### src/rtl/div_unit_pkg.sv
// -----------------------------------------------------------------------------
// div_defs: shared definitions for the EX-stage multi-cycle divider.
//   - DATA_W_DEF : default operand/result width (also the iteration count)
//   - state_t    : divider FSM encoding (IDLE, CALC, DONE)
//   - cnt_width  : width of the iteration counter for a given data width
// -----------------------------------------------------------------------------
package div_defs;

    localparam int DATA_W_DEF = 32;

    typedef enum logic [1:0] {
        IDLE = 2'd0,
        CALC = 2'd1,
        DONE = 2'd2
    } state_t;

    // Counter must reach DATA_W-1, so clog2(DATA_W) bits suffice.
    function automatic int cnt_width(input int w);
        return (w > 1) ? $clog2(w) : 1;
    endfunction

endpackage

### src/rtl/div_unit_if.sv
// -----------------------------------------------------------------------------
// div_unit_if: E-stage <-> divider connection.
//   master (E-stage / hazard side): drives start, is_signed, a, b, flush;
//                                   receives stall_req, result_valid,
//                                   quotient, remainder.
//   slave  (div_unit):              the mirror image.
// -----------------------------------------------------------------------------
interface div_unit_if
    import div_defs::*;
#(
    parameter int DATA_W = DATA_W_DEF
);

    logic              start;
    logic              is_signed;
    logic [DATA_W-1:0] a;
    logic [DATA_W-1:0] b;
    logic              flush;
    logic              stall_req;
    logic              result_valid;
    logic [DATA_W-1:0] quotient;
    logic [DATA_W-1:0] remainder;

    modport master (
        output start, is_signed, a, b, flush,
        input  stall_req, result_valid, quotient, remainder
    );

    modport slave (
        input  start, is_signed, a, b, flush,
        output stall_req, result_valid, quotient, remainder
    );

endinterface

### src/rtl/div_unit_abs_sign.sv
// -----------------------------------------------------------------------------
// div_abs_sign: combinational magnitude / sign extraction.
//   value     in  DATA_W  operand
//   is_signed in  1       treat value as two's complement
//   negate    in  1       force two's-complement negation (sign fixup use)
//   result    out DATA_W  |value| when signed and negative, -value when
//                         negate, otherwise value unchanged
//   sign      out 1       sign bit of value when is_signed, else 0
// -----------------------------------------------------------------------------
module div_abs_sign
    import div_defs::*;
#(
    parameter int DATA_W = DATA_W_DEF
) (
    input  logic [DATA_W-1:0] value,
    input  logic              is_signed,
    input  logic              negate,
    output logic [DATA_W-1:0] result,
    output logic              sign
);

    assign sign   = is_signed & value[DATA_W-1];
    // The most negative value maps onto itself, which read as unsigned is
    // exactly its magnitude, so no special case is needed.
    assign result = (sign | negate) ? (~value + 1'b1) : value;

endmodule

### src/rtl/div_unit.sv
// -----------------------------------------------------------------------------
// div_unit: multi-cycle radix-2 restoring divider for DIV/DIVU in EX.
//   clk  in  pipeline clock
//   rst  in  synchronous reset, active-high
//   dif  div_unit_if.slave:
//     start, is_signed, a, b, flush  (inputs from the E stage)
//     stall_req                      (combinational, to the hazard unit)
//     result_valid, quotient (LO), remainder (HI)
// A division seen in IDLE at cycle T stalls the pipe for T..T+32 and
// presents the result for one cycle at T+33 (DONE), when E is released.
// -----------------------------------------------------------------------------
module div_unit
    import div_defs::*;
#(
    parameter int DATA_W = DATA_W_DEF
) (
    input logic       clk,
    input logic       rst,
    div_unit_if.slave dif
);

    localparam int             CNT_W = cnt_width(DATA_W);
    localparam logic [CNT_W-1:0] LAST  = CNT_W'(DATA_W - 1);

    state_t            state, state_nxt;
    logic [CNT_W-1:0]  counter;
    logic              stall;

    // Iteration working set, loaded from the operands in IDLE.
    logic [DATA_W-1:0] part_rem, part_quo, divisor_mag, dividend_raw;
    logic              sign_q, sign_r, div0;

    logic              result_valid_q;
    logic [DATA_W-1:0] quotient_q, remainder_q;

    logic [DATA_W-1:0] a_mag, b_mag;
    logic              a_sign, b_sign;

    logic [DATA_W:0]   shifted, trial;
    logic [DATA_W-1:0] rem_step, quo_step;
    logic [DATA_W-1:0] q_fixed, r_fixed;
    logic              unused_q_sign, unused_r_sign;

    div_abs_sign #(.DATA_W(DATA_W)) u_abs_a (
        .value(dif.a), .is_signed(dif.is_signed), .negate(1'b0),
        .result(a_mag), .sign(a_sign)
    );

    div_abs_sign #(.DATA_W(DATA_W)) u_abs_b (
        .value(dif.b), .is_signed(dif.is_signed), .negate(1'b0),
        .result(b_mag), .sign(b_sign)
    );

    // One restoring step: bring in the next dividend bit, try the subtract,
    // keep it (and set the quotient bit) only if it did not borrow.
    always_comb begin
        shifted  = {part_rem, part_quo[DATA_W-1]};
        trial    = shifted - {1'b0, divisor_mag};
        quo_step = {part_quo[DATA_W-2:0], ~trial[DATA_W]};
        rem_step = trial[DATA_W] ? shifted[DATA_W-1:0] : trial[DATA_W-1:0];
    end

    // Sign fixups on the final step's result; suppressed for divide by zero.
    div_abs_sign #(.DATA_W(DATA_W)) u_fix_q (
        .value(quo_step), .is_signed(1'b0), .negate(sign_q & ~div0),
        .result(q_fixed), .sign(unused_q_sign)
    );

    div_abs_sign #(.DATA_W(DATA_W)) u_fix_r (
        .value(rem_step), .is_signed(1'b0), .negate(sign_r & ~div0),
        .result(r_fixed), .sign(unused_r_sign)
    );

    // NOTE: every output of a combinational block gets a default first, so
    // no path through the case leaves it unassigned and infers a latch.
    always_comb begin
        state_nxt = state;
        stall     = 1'b0;
        if (dif.flush) begin
            state_nxt = IDLE;
        end else begin
            case (state)
                IDLE: begin
                    if (dif.start) begin
                        state_nxt = CALC;
                        stall     = 1'b1;
                    end
                end
                CALC: begin
                    stall = 1'b1;
                    if (counter == LAST) state_nxt = DONE;
                end
                // start is still high here; returning unconditionally keeps
                // the same instruction from retriggering.
                DONE:    state_nxt = IDLE;
                default: state_nxt = IDLE;
            endcase
        end
    end

    // NOTE: sequential state is updated with non-blocking assignments so all
    // registers sample pre-edge values regardless of statement order.
    always_ff @(posedge clk) begin
        if (rst) state <= IDLE;
        else     state <= state_nxt;
    end

    // NOTE: the working registers are deliberately left out of reset; they
    // are always reloaded in IDLE before CALC ever reads them.
    always_ff @(posedge clk) begin
        if (rst) begin
            counter        <= '0;
            result_valid_q <= 1'b0;
            quotient_q     <= '0;
            remainder_q    <= '0;
        end else begin
            result_valid_q <= 1'b0;
            if (dif.flush) begin
                counter <= '0;
            end else begin
                case (state)
                    IDLE: begin
                        if (dif.start) begin
                            part_rem     <= '0;
                            part_quo     <= a_mag;
                            divisor_mag  <= b_mag;
                            dividend_raw <= dif.a;
                            sign_q       <= a_sign ^ b_sign;
                            sign_r       <= a_sign;
                            div0         <= (dif.b == '0);
                            counter      <= '0;
                        end
                    end
                    CALC: begin
                        part_rem <= rem_step;
                        part_quo <= quo_step;
                        if (counter == LAST) begin
                            counter        <= '0;
                            result_valid_q <= 1'b1;
                            quotient_q     <= div0 ? '1 : q_fixed;
                            remainder_q    <= div0 ? dividend_raw : r_fixed;
                        end else begin
                            counter <= counter + 1'b1;
                        end
                    end
                    default: ;
                endcase
            end
        end
    end

    assign dif.stall_req    = stall;
    assign dif.result_valid = result_valid_q;
    assign dif.quotient     = quotient_q;
    assign dif.remainder    = remainder_q;

endmodule

### src/flat_wrapper.sv
// flat-port wrapper written by rule: the top's interface ports become plain ports
module div_unit_flat import div_defs::*;
#(
    parameter int DATA_W = DATA_W_DEF
)
  (clk, rst, dif_start, dif_is_signed, dif_a, dif_b, dif_flush, dif_stall_req, dif_result_valid, dif_quotient, dif_remainder);
  div_unit_if #(.DATA_W(DATA_W)) dif_i ();
  input logic clk;
  input logic rst;
  input wire logic [$bits(dif_i.start)-1:0] dif_start;
  input wire logic [$bits(dif_i.is_signed)-1:0] dif_is_signed;
  input wire logic [$bits(dif_i.a)-1:0] dif_a;
  input wire logic [$bits(dif_i.b)-1:0] dif_b;
  input wire logic [$bits(dif_i.flush)-1:0] dif_flush;
  output wire logic [$bits(dif_i.stall_req)-1:0] dif_stall_req;
  output wire logic [$bits(dif_i.result_valid)-1:0] dif_result_valid;
  output wire logic [$bits(dif_i.quotient)-1:0] dif_quotient;
  output wire logic [$bits(dif_i.remainder)-1:0] dif_remainder;
  assign dif_i.start = dif_start;
  assign dif_i.is_signed = dif_is_signed;
  assign dif_i.a = dif_a;
  assign dif_i.b = dif_b;
  assign dif_i.flush = dif_flush;
  assign dif_stall_req = dif_i.stall_req;
  assign dif_result_valid = dif_i.result_valid;
  assign dif_quotient = dif_i.quotient;
  assign dif_remainder = dif_i.remainder;
  div_unit #(.DATA_W(DATA_W)) u_core (.clk(clk), .rst(rst), .dif(dif_i));
endmodule
### config.mk
export PLATFORM = ihp-sg13g2
export DESIGN_NAME = div_unit_flat
export DESIGN_NICKNAME = d
export VERILOG_FILES = /design/src/rtl/div_unit_pkg.sv /design/src/rtl/div_unit_if.sv /design/src/rtl/div_unit_abs_sign.sv /design/src/rtl/div_unit.sv /design/src/flat_wrapper.sv
export SDC_FILE = /design/constraint.sdc
export NUM_CORES = 1
export LEC_CHECK = 0
export ABC_AREA = 0
export BUFFER_PORTS_ARGS = -buffer_cell sg13g2_buf_2
export CAP_MARGIN = 25
export CORE_MARGIN = 25
export CORE_UTILIZATION = 25
export CTS_CLUSTER_DIAMETER = 80
export DETAILED_ROUTE_END_ITERATION = 10
export GPL_ROUTABILITY_DRIVEN = 0
export PLACE_DENSITY = 0.37
export REMOVE_ABC_BUFFERS = 1
export SLEW_MARGIN = 20
export SYNTH_ARGS = -nofsm -noshare
export SYNTH_HDL_FRONTEND = slang
export SYNTH_SLANG_ARGS = --single-unit
### constraint.sdc
create_clock -name clk -period 6 [get_ports clk]
set_input_delay 1.8 -clock clk [delete_from_list [all_inputs] [get_ports clk]]
set_output_delay 1.8 -clock clk [all_outputs]
set_load 0.02 [all_outputs]
==> results.toml <==
[timing]
drv_fanout = 0
fmax_ghz = 0.235
fin_hold_ws_ps = 288
fin_worst_skew_ps = 8.21
fin_crit_ps = 4260
worst_pin_slew_ps = 637
hold_violations = 0
maxSlewViolCount = 0
finalCritPeriodShare = 0.710
tns_ps = 0
maxSlewHeadroom = 0.746
setup_violations = 0
rsz0062_at_grt = "false"

[placement]
port_buffers = 134
hpwlAfterDp_um = 56900
place_area_um2 = 27900

[die]
die_w_um = 376
core_area_um2 = 105000
initial_core_util = 0.254
taps = 0
die_area_um2 = 142000
ios = 135
fp-row-count = 85
die_h_um = 376

[synth]
netlist.top_cell.by_area = "dfrbpq_1"
synthFlopType = "dfrbpq_1"
synth-seq-cells = 203
yosys-top-cells-count = "o21ai_1, nand2_1, dfrbpq_1, buf_1, nor2_1"
ys_types = 37
yosys-top-cells-area = "dfrbpq_1, o21ai_1, nand2_1"
synth_seq_area_share = 0.373
syn_area_per_cell_um2 = 14.1
synth_top_area_frac = 0.373
synthCells = 1892
syn_area_um2 = 26600
synth_most_common_cell = "o21ai_1"
yosysWarnings = 1

[worst_hold_path]
hold_start = "u_core.divisor_mag[16]"
whs_path_depth = 2
hold_class = "flop to flop"
hold_end = "u_core.divisor_mag[16]"

[detailed_routing]
drt-pass1-iter-count = 4
drc_errors = 0
drt_iter0_drc = 592
vias = 12751
viasPerCell = 5.93
wirelength_um = 69000
wl_per_cell_um = 32.1
ant_nets = 0

[global_route]
grt-ovfl-total = 0
grt_pass1_vias = 13492
grt_pass1_wl_um = 101000
globalRouteTotalUtil = 0.0629
grt_max_degree = 9
grt_antenna_before_repair = 0

[layout]
finalInstanceArea_um2 = 30000
nets = 2207
area_delta_synth_final_pct = 12.7
num_antenna_cells = 0
drive_above_1_share = 0.0957
final_util = 0.287

[clock_network]
clk_pin_slew_ps = 20
insertion_delay_ps = 270
post_cts_resized = 0
post_cts.repair.setup_buffers = 0
cts.sinks = 203
cts-root-buf = "buf_16"
holdBufCountCts = 0
cts_buffer_depth = 3
htreeDepth = 3
cts_tree = "done"
cts_made_buffers = 41

[worst_setup_path]
r2r_end = "u_core.dif.remainder[31]"
max_stage_delay_ps = 250
path_delay_family = "simple AND/OR/NAND/NOR gates"
cp_data_required_time_ps = 6140
reg2reg_depth = 17
path_class = "primary input to flop"
worstSetupEndpointType = "flop"
crit_fanout = 5
r2r_slack_ps = 1980
critPathLaunchType = "primary input"
path_buf_inv = 1
crit_slowest_cell = "and4_1"
critical_path.cell_chain = "buf_2 -> nor4_2 -> and4_1 -> nand4_1 -> nor4_2 -> nand2b_1 -> or4_1 -> or4_1 -> nor3_2 -> nand2b_1 -> or4_1 -> or3_1 -> nor3_2 -> nand2b_1 -> or3_1 -> o21ai_1"
r2r-start = "u_core.part_rem[11]"
arrival_ps = 4400

[flow_run]
cap_violations = 0

[outcome]
status = "finished clean"

[power]
p_total_w = 0.00620
ir_drop_uv = 2400
p_leak_nw = 4770
pwr_density_cell_nw_per_um2 = 207
-- sequential cells by signal (all words and copies together), names as in the netlist --
| signal | flops |
|---|---|
| u_core.dif.quotient | 32 |
| u_core.dif.remainder | 32 |
| u_core.dividend_raw | 32 |
| u_core.divisor_mag | 32 |
| u_core.part_quo | 32 |
| u_core.part_rem | 32 |
| u_core.counter | 5 |
| u_core.state | 2 |
| u_core.dif.result_valid | 1 |
| u_core.div0 | 1 |
| u_core.sign_q | 1 |
| u_core.sign_r | 1 |
-- layout make-up --
type | instances | area [um2]
fill | 7251 | 74700
multi-input combinational | 1376 | 14100
sequential | 203 | 9940
timing repair buffer | 252 | 2070
clock buffer | 45 | 1980
tie | 203 | 1470
inverter | 61 | 334
clock inverter | 12 | 92.5
-- stage by stage --
stage               setup WS [ps]  instances
floorplan                    2040       1843
global placement             1430       2095
detailed placement           1380       2095
CTS                          1700       2152
global route                 1400       2152
finish                       1740       2152
-- report_power, final --
| group | internal [W] | switching, W |
|---|---|---|
| Clock | 0.00107 | 0.000517 |
| Sequential | 0.00211 | 0.000181 |
| Combinational | 0.000888 | 0.00143 |
| Total | 0.00406 | 0.00213 |
-- worst max path at each step --
| stage | depth (start not counted) | from | to | slack [ps] |
|---|---|---|---|---|
| 6_report | 16 | dif_b[0] | u_core.div0 | 1740 |
| 5_1_grt | 16 | u_core.part_rem[14] | u_core.dif.remainder[31] | 1400 |
| 4_1_cts | 16 | dif_b[0] | u_core.div0 | 1700 |
| 3_5_place_dp | 16 | dif_b[0] | u_core.div0 | 1380 |
| 3_3_place_gp | 16 | dif_b[0] | u_core.div0 | 1430 |
| 2_1_floorplan | 15 | dif_b[0] | u_core.div0 | 2040 |
-- logic make-up after synthesis --
family,count (synthesis),synth area share
buffers and inverters,312,0.0964
DFF,203,0.373
AOI/OAI and AO/OA,470,0.177
muxes,43,0.0293
xor gates and xnor gates,169,0.0921
other,1,0.000273
and+or+nand+nor,694,0.231
-- layout by cell type (no fill, tap or decap), types with 3 or more instances in the layout --
cell type,count
a21o_1,54
a21oi_1,115
a221oi_1,31
a22oi_1,47
and2_1,32
and3_1,19
and4_1,10
buf_1,118
buf_16,42
buf_2,134
buf_8,3
dfrbpq_1,203
inv_1,63
inv_2,7
inv_4,3
mux2_1,43
nand2_1,206
nand2b_1,57
nand3_1,38
nand3b_1,10
nand4_1,26
nor2_1,141
nor2b_1,34
nor2b_2,3
nor3_1,46
nor3_2,3
nor4_1,11
nor4_2,7
o21ai_1,222
or2_1,18
or3_1,17
or4_1,13
tiehi,203
xnor2_1,94
xor2_1,75
-- routing by layer --
layer / up-vias / wire (um) / track usage
Metal1: 6821 / - / -
Metal2: 5788 / 34900 / 0.146
Metal3: 142 / 33200 / 0.109
Metal4: 0 / 906 / 0
Metal5: - / 0 / 0
-- worst register-to-register path: stages (launching register included) --
cell      delay, ps
dfrbpq_1        240
nand2b_2        150
and4_1          190
nand4_1         150
and3_1          170
a221oi_1        510
buf_1           230
nand3_1         160
a21oi_2         190
buf_1           190
nor2_1           70
xnor2_1         210
nand4_1         470
nand3b_1        360
a21oi_1         230
a21oi_1         120
xor2_1          110
a221oi_1        130
(Power assumes the default switching activity.)
